`src/rtl/lcd_page_buffer_if.sv`:
```
// Bus between the LCD controller and image ROM (master side) and the page buffer (slave side).
// Carries the page handshake, the streamed column byte and the ROM read port.
interface lcd_page_buffer_if #(
    parameter int COLS   = 64,
    parameter int ADDR_W = 6
);
    logic              data_request;
    logic [ADDR_W-1:0] addr;
    logic              lcd_en;
    logic              data_ack;
    logic [7:0]        data;
    logic [ADDR_W+2:0] rom_addr;
    logic [COLS-1:0]   rom_data;
    logic              busy;

    modport master (
        output data_request, addr, lcd_en, rom_data,
        input  data_ack, data, rom_addr, busy
    );

    modport slave (
        input  data_request, addr, lcd_en, rom_data,
        output data_ack, data, rom_addr, busy
    );
endinterface

```
`src/rtl/lcd_page_buffer.sv`:
```
// Fetches the 8 pixel rows of one LCD page from the image ROM and streams them back out
// transposed into column bytes (bit0 = top row), paced by the controller's lcd_en phases.
module lcd_page_buffer #(
    parameter int COLS   = 64,
    parameter int ADDR_W = 6
) (
    input  logic             clk,
    input  logic             rst_n,
    lcd_page_buffer_if.slave bus
);
    localparam int               IDX_W    = $clog2(COLS);
    localparam logic [IDX_W-1:0] LAST_IDX = IDX_W'(COLS - 1);

    typedef enum logic [2:0] {
        IDLE,
        LOAD,
        CAPTURE,
        ACK,
        STREAM
    } state_t;

    state_t            state_q, state_d;
    logic [ADDR_W-1:0] addr_q, addr_d;
    logic [2:0]        rowCnt_q, rowCnt_d;
    logic [IDX_W-1:0]  idx_q, idx_d;
    logic              ack_q, ack_d;
    logic [COLS-1:0]   rows_q [8];
    logic [COLS-1:0]   rows_d [8];
    logic [IDX_W-1:0]  colSel;

    always_ff @(posedge clk or negedge rst_n) begin
        if (!rst_n) begin
            state_q <= IDLE;
        end else begin
            state_q <= state_d;
        end
    end

    always_ff @(posedge clk or negedge rst_n) begin
        if (!rst_n) begin
            addr_q   <= '0;
            rowCnt_q <= '0;
            idx_q    <= '0;
            ack_q    <= 1'b0;
            for (int i = 0; i < 8; i++) begin
                rows_q[i] <= '0;
            end
        end else begin
            addr_q   <= addr_d;
            rowCnt_q <= rowCnt_d;
            idx_q    <= idx_d;
            ack_q    <= ack_d;
            for (int i = 0; i < 8; i++) begin
                rows_q[i] <= rows_d[i];
            end
        end
    end

    // ROM data lags the issued row by one cycle, so LOAD stores the previous row
    // and CAPTURE picks up row 7 after the last issue.
    always_comb begin
        state_d  = state_q;
        addr_d   = addr_q;
        rowCnt_d = rowCnt_q;
        idx_d    = idx_q;
        for (int i = 0; i < 8; i++) begin
            rows_d[i] = rows_q[i];
        end

        unique case (state_q)
            IDLE: begin
                if (bus.data_request) begin
                    addr_d   = bus.addr;
                    rowCnt_d = 3'd0;
                    state_d  = LOAD;
                end
            end
            LOAD: begin
                if (rowCnt_q != 3'd0) begin
                    rows_d[rowCnt_q - 3'd1] = bus.rom_data;
                end
                if (rowCnt_q == 3'd7) begin
                    state_d = CAPTURE;
                end else begin
                    rowCnt_d = rowCnt_q + 3'd1;
                end
            end
            CAPTURE: begin
                rows_d[7] = bus.rom_data;
                state_d   = ACK;
            end
            ACK: begin
                if (!bus.data_request) begin
                    idx_d   = '0;
                    state_d = STREAM;
                end
            end
            STREAM: begin
                if (!bus.lcd_en) begin
                    if (idx_q == LAST_IDX) begin
                        idx_d   = '0;
                        state_d = IDLE;
                    end else begin
                        idx_d = idx_q + IDX_W'(1);
                    end
                end
            end
            default: begin
                state_d = IDLE;
            end
        endcase

        // An aborted request still finishes the fetch but passes through ACK unacknowledged.
        ack_d = (state_d == ACK) && bus.data_request;
    end

    assign colSel = LAST_IDX - idx_q;

    always_comb begin
        bus.data = '0;
        for (int b = 0; b < 8; b++) begin
            bus.data[b] = rows_q[b][colSel];
        end
    end

    assign bus.rom_addr = {addr_q, rowCnt_q};
    assign bus.data_ack = ack_q;
    assign bus.busy     = (state_q != IDLE);
endmodule

```
`src/flat_wrapper.sv`:
```
// flat-port wrapper written by rule: the top's interface ports become plain ports
module lcd_page_buffer_flat 
#(
    parameter int COLS   = 64,
    parameter int ADDR_W = 6
)
  (clk, rst_n, bus_data_request, bus_addr, bus_lcd_en, bus_rom_data, bus_data_ack, bus_data, bus_rom_addr, bus_busy);
  lcd_page_buffer_if #(.COLS(COLS), .ADDR_W(ADDR_W)) bus_i ();
  input  logic clk;
  input  logic rst_n;
  input wire logic [$bits(bus_i.data_request)-1:0] bus_data_request;
  input wire logic [$bits(bus_i.addr)-1:0] bus_addr;
  input wire logic [$bits(bus_i.lcd_en)-1:0] bus_lcd_en;
  input wire logic [$bits(bus_i.rom_data)-1:0] bus_rom_data;
  output wire logic [$bits(bus_i.data_ack)-1:0] bus_data_ack;
  output wire logic [$bits(bus_i.data)-1:0] bus_data;
  output wire logic [$bits(bus_i.rom_addr)-1:0] bus_rom_addr;
  output wire logic [$bits(bus_i.busy)-1:0] bus_busy;
  assign bus_i.data_request = bus_data_request;
  assign bus_i.addr = bus_addr;
  assign bus_i.lcd_en = bus_lcd_en;
  assign bus_i.rom_data = bus_rom_data;
  assign bus_data_ack = bus_i.data_ack;
  assign bus_data = bus_i.data;
  assign bus_rom_addr = bus_i.rom_addr;
  assign bus_busy = bus_i.busy;
  lcd_page_buffer #(.COLS(COLS), .ADDR_W(ADDR_W)) u_core (.clk(clk), .rst_n(rst_n), .bus(bus_i));
endmodule
```
`config.mk`:
```
export PLATFORM = ihp-sg13g2
export DESIGN_NAME = lcd_page_buffer_flat
export DESIGN_NICKNAME = d
export VERILOG_FILES = /design/src/rtl/lcd_page_buffer_if.sv /design/src/rtl/lcd_page_buffer.sv /design/src/flat_wrapper.sv
export SDC_FILE = /design/constraint.sdc
export NUM_CORES = 1
export LEC_CHECK = 0
export BUFFER_PORTS_ARGS = -buffer_cell sg13g2_buf_2
export CELL_PAD_IN_SITES_DETAIL_PLACEMENT = 1
export CELL_PAD_IN_SITES_GLOBAL_PLACEMENT = 1
export CORE_ASPECT_RATIO = 1.2
export CORE_MARGIN = 25
export CORE_UTILIZATION = 30
export CTS_CLUSTER_SIZE = 8
export DETAILED_ROUTE_END_ITERATION = 12
export GPL_ROUTABILITY_DRIVEN = 1
export PLACE_DENSITY = 0.59
export SETUP_SLACK_MARGIN = 0.5
export SLEW_MARGIN = 40
export SYNTH_ARGS = -nofsm -noshare
export SYNTH_HDL_FRONTEND = slang
export SYNTH_SLANG_ARGS = --single-unit
```
`constraint.sdc`:
```
create_clock -name clk -period 1.1 [get_ports clk]
set_input_delay 0.055 -clock clk [delete_from_list [all_inputs] [get_ports clk]]
set_output_delay 0.055 -clock clk [all_outputs]
set_load 0.03 [all_outputs]
```
==> impl_metrics.toml, run 1 <==
[synth]
synthDistinctLibCells = 36
syn-instance-count = 1639
yosys-top-cells-area = "sg13g2_dfrbpq_1, sg13g2_mux2_1, sg13g2_mux4_1"
post_synthesis_net_count = 1713
synth_top_flop_cell = "sg13g2_dfrbpq_1"
synth.yosys.seq_area_share = 0.557
share_of_the_synthesized_area_in_the_top_cell_type = 0.557
syn_avg_cell_area_um2 = 28.5
yosysTopAreaCell = "sg13g2_dfrbpq_1"
post_synth_most_frequent_cells = "sg13g2_mux2_1, sg13g2_dfrbpq_1, sg13g2_mux4_1"
yosysWarningCount = 1
yosys.cell_count.top_type = "sg13g2_mux2_1"
synthesis.area_um2 = 46700
yosys_register_bits = 531

[sta]
slew-limit-headroom = 0.889
setup_viol_count_final = 490
fmaxAchievable_mhz = 503
finalMaxSlewViolations = 0
drv_fanout = 1
final.setup.worst_slack_ps = -890
worst_slew_pin_slew_ps = 278
tns_ps = -47870
fin_hold_ws_ps = 78.0
timing.final.hold_violations = 0
unrepaired_setup_endpoints_after_global_routing = "yes"
timing.clock.skew_ps = 9.78
min_period_over_period = 1.81
fin_crit_ps = 1990

[drt]
vias_after_detailed_routing = 16700
average_wire_per_cell_in_the_routed_design_um = 43.5
drc = 0
wl_final_mm = 110
drt-pass1-iter-count = 4
viasPerCell = 6.59
drtIter0Drc = 685
drt.antenna.violating_nets = 0

[cts]
numClockSinks = 531
htreeDepth = 4
worst_skew_pair.late_latency_ps = 340
clock-root-buffer = "sg13g2_buf_16"
tritoncts = "done"
cts-buffers-inserted = 84
path_clk_slew_ps = 30
clockBufferDepth = 3

[worst_setup_path]
reg_to_reg_slack_setup_ps = -200
path_class = "reg2out"
worst_setup_path_startpoint = "u_core.idx_q[2]"
crit-reg2reg-capture = "u_core.idx_q[5]"
critical_path_required_ps = 1040
crit_arrival_ps = 1930
startpoint_type = "register"
critical_path.endpoint_type = "output port"
reg2reg_depth = 10
worst-path-max-fanout = 7
crit-reg2reg-launch = "u_core.idx_q[0]"

[place]
dp_hpwl_mm = 79.3
dpl-instance-area_um2 = 51200
portBuffers = 92
place_congestion = 0.463

[flow_run]
cap_viol_max_count = 0

[die]
initial_utilization = 0.304
die_h_um = 482
fp.dieArea_um2 = 198000
die-width_um = 410
num_io_pins = 93
placementRows = 113
core_region_area_um2 = 154000
floorplan.tapcells = 0

[global_route]
via_count_of_the_first_global_routing_pass = 18800
grt_use_total = 0.0713
grt_remaining_overflow = 0
grt_max_degree = 17
grt_antenna_before_repair = 0
grt_first_pass_wirelength_mm = 158

[finish]
num-fill-cells = 9372
design.final.nets = 2588
area_growth_syn_to_layout_pct = 33.2
diodes = 0
drive_above_1_share = 0.236
final_util = 0.405
post-route-cell-area_um2 = 62200

[worst_hold_path]
class_of_the_worst_hold_path = "in2async"

[run_status]
status = "finished, violations left"
failed_checks = "max-fanout violations, negative setup slack"

[pwr]
ir_worst_vdd_uv = 24600
total_power_mw = 94.2
power_density_nw_per_um2 = 1510
power.leakage_nw = 6170
per-stage QoR:
stage	setup WS, ps	instances
floorplan	-121	1639
global placement	-773	2232
detailed placement	-755	2235
CTS	-1020	2475
global route	-1130	2526
finish	-890	2526
cells by family after synthesis:
| family | share of synthesized area |
|---|---|
| muxes | 0.314 |
| AOI/OAI and AO/OA | 0.0193 |
| DFF | 0.557 |
| buffers and inverters | 0.0819 |
| and+or+nand+nor | 0.0281 |
| xor gates and xnor gates | 0.000311 |
cells in the final DEF, fill, tap and decap left out, types with 3 or more instances in the layout:
cell / count
sg13g2_nor2b_2: 4
sg13g2_o21ai_1: 29
sg13g2_a21oi_1: 15
sg13g2_nor3_2: 3
sg13g2_buf_2: 170
sg13g2_nor2_1: 22
sg13g2_buf_8: 110
sg13g2_nand2_1: 28
sg13g2_inv_1: 5
sg13g2_nand2b_2: 4
sg13g2_nor4_2: 4
sg13g2_nand2b_1: 10
sg13g2_buf_1: 476
sg13g2_nand3_1: 18
sg13g2_nand4_1: 5
sg13g2_a21oi_2: 16
sg13g2_a22oi_1: 18
sg13g2_buf_4: 29
sg13g2_dfrbpq_2: 13
sg13g2_mux4_1: 121
sg13g2_dfrbpq_1: 518
sg13g2_dlygate4sd3_1: 71
sg13g2_a221oi_1: 9
sg13g2_mux2_1: 552
sg13g2_nand2_2: 6
sg13g2_and2_1: 10
sg13g2_nor2_2: 10
sg13g2_or2_1: 3
sg13g2_nor2b_1: 11
sg13g2_buf_16: 218
worst max path at each step:
| stage | cells past startpoint | end | slack, ps |
|---|---|---|---|
| floorplan | 7 | bus_data[2] | -120 |
| global placement | 10 | bus_data[4] | -770 |
| detailed placement | 11 | bus_data[7] | -760 |
| CTS | 11 | bus_data[4] | -1020 |
| global route | 11 | bus_data[4] | -1130 |
| finish | 11 | bus_data[4] | -890 |
per-layer routing:
layer	routed length, um	GRT usage
Metal3	45300	0.108
Metal2	63200	0.184
Metal4	1460	0.000742
Metal5	2	0
power breakdown:
group,internal [mW],switching (mW),total (mW)
Combinational,20.4,11.7,32.1
Clock,12.9,6.25,19.2
Sequential,39.6,3.39,43.0
Total,72.9,21.4,94.2
flip-flops by register name (all words and copies together) (netlist names):
| register | count |
|---|---|
| u_core.idx_q | 6 |
| u_core.rowCnt_q | 3 |
| u_core.addr_q | 6 |
| u_core.bus.data_ack | 1 |
| u_core.rows_q | 512 |
| u_core.state_q | 3 |
repair_timing:
item                                    in CTS  in global routing
endpoints found under the setup margin     563                550
gates resized for setup                    319                106
pin swaps                                   34                 34
endpoints found under the hold margin      429                  8
setup buffers                               72                 50
hold buffers                                70                  1
worst max-delay path: stages (launching register included):
cell and delay (ps):
sg13g2_dfrbpq_2 220, sg13g2_buf_16 100, sg13g2_buf_16 80, sg13g2_buf_16 70, sg13g2_mux4_1 220, sg13g2_mux2_1 140, sg13g2_nor2_2 80, sg13g2_a21oi_2 60
sg13g2_a22oi_1 150, sg13g2_nand3_1 250, sg13g2_buf_4 140, sg13g2_buf_8 80
layout make-up:
type                            count  area (um2)  share of cell area
Sequential cell                   531       26000               0.418
Timing Repair Buffer              976       14600               0.235
Inverter                            8        52.6            0.000845
Clock buffer                       98        4450              0.0714
Multi-Input combinational cell    913       17100               0.275
(Power assumes the default switching activity.)
==> run 2, diff against run 1 <==
- CORE_UTILIZATION: 30 -> 49
- PLACE_DENSITY: 0.59 -> 0.86
==> impl_metrics.toml, run 2 (same netlist as run 1, synthesis figures left out) <==
[cts]
clock-root-buffer = "sg13g2_buf_16"
numClockSinks = 531
clockBufferDepth = 3
tritoncts = "done"
htreeDepth = 4
path_clk_slew_ps = 30
cts-buffers-inserted = 84
worst_skew_pair.late_latency_ps = 340

[global_route]
grt_remaining_overflow = 0
grt_max_degree = 17
grt_use_total = 0.140
via_count_of_the_first_global_routing_pass = 20200
grt_antenna_before_repair = 0
grt_first_pass_wirelength_mm = 198

[sta]
setup_viol_count_final = 537
final.setup.worst_slack_ps = -1220
fin_hold_ws_ps = 44.1
slew-limit-headroom = 0.847
timing.clock.skew_ps = 10.9
drv_fanout = 1
unrepaired_setup_endpoints_after_global_routing = "yes"
timing.final.hold_violations = 0
tns_ps = -80750
fmaxAchievable_mhz = 431
finalMaxSlewViolations = 0
min_period_over_period = 2.11
fin_crit_ps = 2320
worst_slew_pin_slew_ps = 383

[drt]
drt.antenna.violating_nets = 0
viasPerCell = 8.42
drc = 0
average_wire_per_cell_in_the_routed_design_um = 63.4
drt-pass1-iter-count = 5
vias_after_detailed_routing = 20700
wl_final_mm = 156
drtIter0Drc = 2086

[worst_setup_path]
critical_path_required_ps = 1040
critical_path.endpoint_type = "output port"
startpoint_type = "register"
path_class = "reg2out"
crit_arrival_ps = 2270
crit-reg2reg-launch = "u_core.idx_q[2]"
worst-path-max-fanout = 8
worst_setup_path_startpoint = "u_core.idx_q[2]"

[finish]
final_util = 0.654
reg_top3 = "u_core.rows_q: 512 flops, u_core.addr_q: 6 flops, u_core.idx_q: 6 flops"
largest_register_ffs = 512
multi_input_combinational_cell_area_um2 = 17100
layout.cells.most_common_list = "sg13g2_mux2_1, sg13g2_dfrbpq_1, sg13g2_buf_1"
layout.cells.most_common = "sg13g2_mux2_1"
design.final.nets = 2522
diodes = 0
regMostFlops = "u_core.rows_q"
register_area_um2 = 26000
drive_above_1_share = 0.243
num-fill-cells = 4676
area_growth_syn_to_layout_pct = 32.4

[die]
core_region_area_um2 = 94600
placementRows = 89
floorplan.tapcells = 0
num_io_pins = 93
initial_utilization = 0.494
fp.dieArea_um2 = 129000
die-width_um = 332
die_h_um = 388

[run_status]
failed_checks = "max-fanout violations, negative setup slack"
status = "finished, violations left"

[place]
place_congestion = 0.493
dp_hpwl_mm = 77.1
portBuffers = 92
place_ws_ps = -800

[pwr]
power.leakage_nw = 2500
netSwitchingPower_mw = 27.5
power_frac_seq = 0.447
total_power_mw = 100
power_internal_mw = 72.8
switching_share = 0.274
power_density_nw_per_um2 = 1620
p_comb_frac = 0.353
relative_contribution_of_the_clock_network_to_total_power = 0.199
ir_worst_vdd_uv = 36200

[worst_hold_path]
hold_path.startpoint = "bus_rom_data[8]"
class_of_the_worst_hold_path = "in2reg"

[flow_run]
cap_viol_max_count = 0
-- run 2: cell types whose count changed in the layout (fill, tap and decap cells not counted), moves of 3 or more --
cell             delta
sg13g2_a21oi_1      +3
sg13g2_a21oi_2      -3
sg13g2_dfrbpq_2     +3
sg13g2_buf_16       +3
sg13g2_dfrbpq_1     -3
sg13g2_buf_1       -60
sg13g2_buf_2        -7
-- run 2: what timing repair did --
action / CTS / global route
endpoints found under the setup margin: 708 / 610
resized for setup: 327 / 97
hold endpoints to repair: 372 / 2
setup buffers: 77 / 34
pin swaps: 31 / 24
hold buffers: 67 / 2
-- run 2: stage by stage --
step           area (um2)  cells
2_1_floorplan       47300   1639
3_3_place_gp        50800   2175
3_5_place_dp        50800   2182
4_1_cts             60600   2424
5_1_grt             61900   2460
6_report            61900   2460
-- run 2: cell type report --
class | count | area share
multi-input combinational | 913 | 0.276
sequential | 531 | 0.421
inverter | 8 | 0.000880
timing repair buffer | 910 | 0.230
clock buffer | 98 | 0.0719
-- run 2: layer usage --
layer / track usage / up-vias / wire (um)
Metal5: 0.000946 / - / 396
Metal4: 0.0208 / 40 / 18200
Metal3: 0.177 / 1560 / 56400
Metal2: 0.385 / 10900 / 80900
Metal1: - / 8189 / -
-- run 2: power groups by stage --
stage / clock network [mW] / registers, mW / logic, mW
3_5_place_dp: 0 / 43.3 / 26.0
3_3_place_gp: 0 / 42.8 / 24.8
2_1_floorplan: 0 / 41.9 / 18.2
5_1_grt: 20.5 / 45.3 / 36.7
4_1_cts: 19.2 / 43.7 / 31.6
6_report: 20.0 / 44.9 / 35.4
-- run 2: worst max-delay path, stage by stage, from the launching register on --
cell and delay, ps:
sg13g2_dfrbpq_2 230, sg13g2_buf_1 110, sg13g2_buf_8 90, sg13g2_buf_16 80, sg13g2_buf_16 80, sg13g2_mux4_1 210, sg13g2_and2_2 120, sg13g2_a21oi_2 50
sg13g2_o21ai_1 170, sg13g2_buf_1 130, sg13g2_a21oi_2 50, sg13g2_o21ai_1 340, sg13g2_buf_2 180, sg13g2_buf_8 90
-- run 2: final timing paths --
check / to / slack (ps) / depth (start not counted)
worst max-delay path: bus_data[7] / -1220 / 13
worst min-delay path: u_core.rows_q[136] / 40 / 2
worst max register to register: u_core.idx_q[5] / -460 / 12
worst min register to register: u_core.rows_q[318] / 320 / 1
max in group asynchronous: u_core.rows_q[387] / 410 / 5
min in group asynchronous: u_core.rows_q[491] / 210 / 2
==> run 3, diff against run 2 <==
- SKIP_LAST_GASP: not set -> 1
==> impl_metrics.toml, run 3 (same netlist as run 1, synthesis figures left out) <==
[run_status]
status = "finished, violations left"
failed_checks = "max-fanout violations, negative setup slack"

[finish]
area_growth_syn_to_layout_pct = 33.3
num-fill-cells = 4675
regMostFlops = "u_core.rows_q"
layout.cells.most_common_list = "sg13g2_mux2_1, sg13g2_dfrbpq_1, sg13g2_buf_1"
design.final.nets = 2520
final_util = 0.658
drive_above_1_share = 0.251
reg_top3 = "u_core.rows_q: 512 flops, u_core.addr_q: 6 flops, u_core.idx_q: 6 flops"
layout.cells.most_common = "sg13g2_mux2_1"
finished_layout_cells = 2458
diodes = 0
largest_register_ffs = 512

[sta]
fmaxAchievable_mhz = 459
final.setup.worst_slack_ps = -1080
unrepaired_setup_endpoints_after_global_routing = "yes"
fin_crit_ps = 2180
slew-limit-headroom = 0.873
timing.final.hold_violations = 0
worst_slew_pin_slew_ps = 319
setup_viol_count_final = 503
min_period_over_period = 1.98
finalMaxSlewViolations = 0
drv_fanout = 1
tns_ps = -120000
timing.clock.skew_ps = 9.55

[global_route]
via_count_of_the_first_global_routing_pass = 20000
grt_remaining_overflow = 0
grt_use_total = 0.138
grt_antenna_before_repair = 0
grt_first_pass_wirelength_mm = 195
grt_max_degree = 17

[worst_setup_path]
slowest_stage = "sg13g2_dfrbpq_2"
timing.critical_path.cells = "buf_8, buf_16, buf_16, mux4_1, and2_1, a21oi_2, o21ai_1, buf_1, nand3_1, o21ai_1, buf_2, buf_8"
critical_path.endpoint_type = "output port"
worst-path-max-fanout = 8
startpoint_type = "register"
path_class = "reg2out"
worst_path_largest_cell_delay_ps = 230
crit_arrival_ps = 2120
critical_path_required_ps = 1040

[pwr]
relative_contribution_of_the_clock_network_to_total_power = 0.198
switching_share = 0.274
netSwitchingPower_mw = 27.6
power.leakage_nw = 2480
ir_worst_vdd_uv = 28400
power_frac_seq = 0.445
power_internal_mw = 73.1
power_density_nw_per_um2 = 1620
p_comb_frac = 0.357

[die]
die_h_um = 388
core_region_area_um2 = 94600
num_io_pins = 93
placementRows = 89
initial_utilization = 0.494
floorplan.tapcells = 0
die-width_um = 332
fp.dieArea_um2 = 129000

[drt]
drc = 0
drt.antenna.violating_nets = 0
drt-pass1-iter-count = 5
wl_final_mm = 155
viasPerCell = 8.42
vias_after_detailed_routing = 20700
routedLengthmetal2_mm = 81.7
route.metal4.wl_mm = 16.9
drtIter0Drc = 2147
average_wire_per_cell_in_the_routed_design_um = 63.2
routed-wl-metal3_mm = 56.6

[cts]
cts-buffers-inserted = 84
htreeDepth = 4
worst_skew_pair.late_latency_ps = 330
clock-root-buffer = "sg13g2_buf_16"
clockBufferDepth = 3
numClockSinks = 531
path_clk_slew_ps = 30
tritoncts = "done"

[worst_hold_path]
class_of_the_worst_hold_path = "in2reg"

[place]
place_ws_ps = -800
dp_hpwl_mm = 77.1
dp_cells = 2182
place_congestion = 0.493
portBuffers = 92

[flow_run]
cap_viol_max_count = 0
run 3: repair_timing:
item                                    in CTS  in global routing
endpoints found under the hold margin      372                  0
pin swaps                                   31                 40
gates resized for setup                    321                148
endpoints found under the setup margin     708                614
setup buffers                               77                 34
cloned                                       0                  0
hold buffers                                67                  0
run 3: path summary, 6_finish.rpt:
check                      cells after the start               start  slack (ps)            endpoint
max in group asynchronous                      5               rst_n         460   u_core.rows_q[39]
min                                            2    bus_rom_data[48]          40  u_core.rows_q[368]
min in group asynchronous                      2               rst_n         200  u_core.rows_q[483]
min reg2reg                                    1  u_core.rows_q[208]         320  u_core.rows_q[208]
max reg2reg                                   12     u_core.idx_q[2]        -520     u_core.idx_q[5]
max                                           12     u_core.idx_q[2]       -1080         bus_data[7]
run 3: per-layer routing:
metal / GRT usage / share of wire
Metal2: 0.380 / 0.53
Metal3: 0.176 / 0.36
Metal4: 0.0196 / 0.11
Metal5: 0 / 0.00070
run 3: cell type report:
| type | count | area [um2] | area share |
|---|---|---|---|
| timing repair buffer | 908 | 14600 | 0.235 |
| sequential | 531 | 26000 | 0.418 |
| multi-input combinational | 913 | 17100 | 0.275 |
| inverter | 8 | 56.2 | 0.000903 |
| clock buffer | 98 | 4450 | 0.0714 |
run 3: critical path: cells and delay by family (launching register included):
kind	cells	cell delay (ps)
DFF	1	230
AOI/OAI and AO/OA	3	420
muxes	1	200
buffers and inverters	6	660
and+or+nand+nor	2	250
run 3: power by group through the flow:
stage	combinational [mW]	sequential, mW	clock [mW]
after floorplan	18.2	41.9	0
after global placement	24.8	42.8	0
after detailed placement	26.0	43.3	0
after CTS	31.5	43.7	19.2
after global routing	37.2	45.3	20.4
final	36.0	44.9	19.9
run 3: stage by stage:
stage	hold slack (ps)	cell area (um2)	power, mW
after floorplan	152	47300	60.1
after global placement	236	50800	67.6
after detailed placement	238	50800	69.3
after CTS	2.00	60600	94.5
after global routing	4.52	62300	103
final	43.9	62300	101
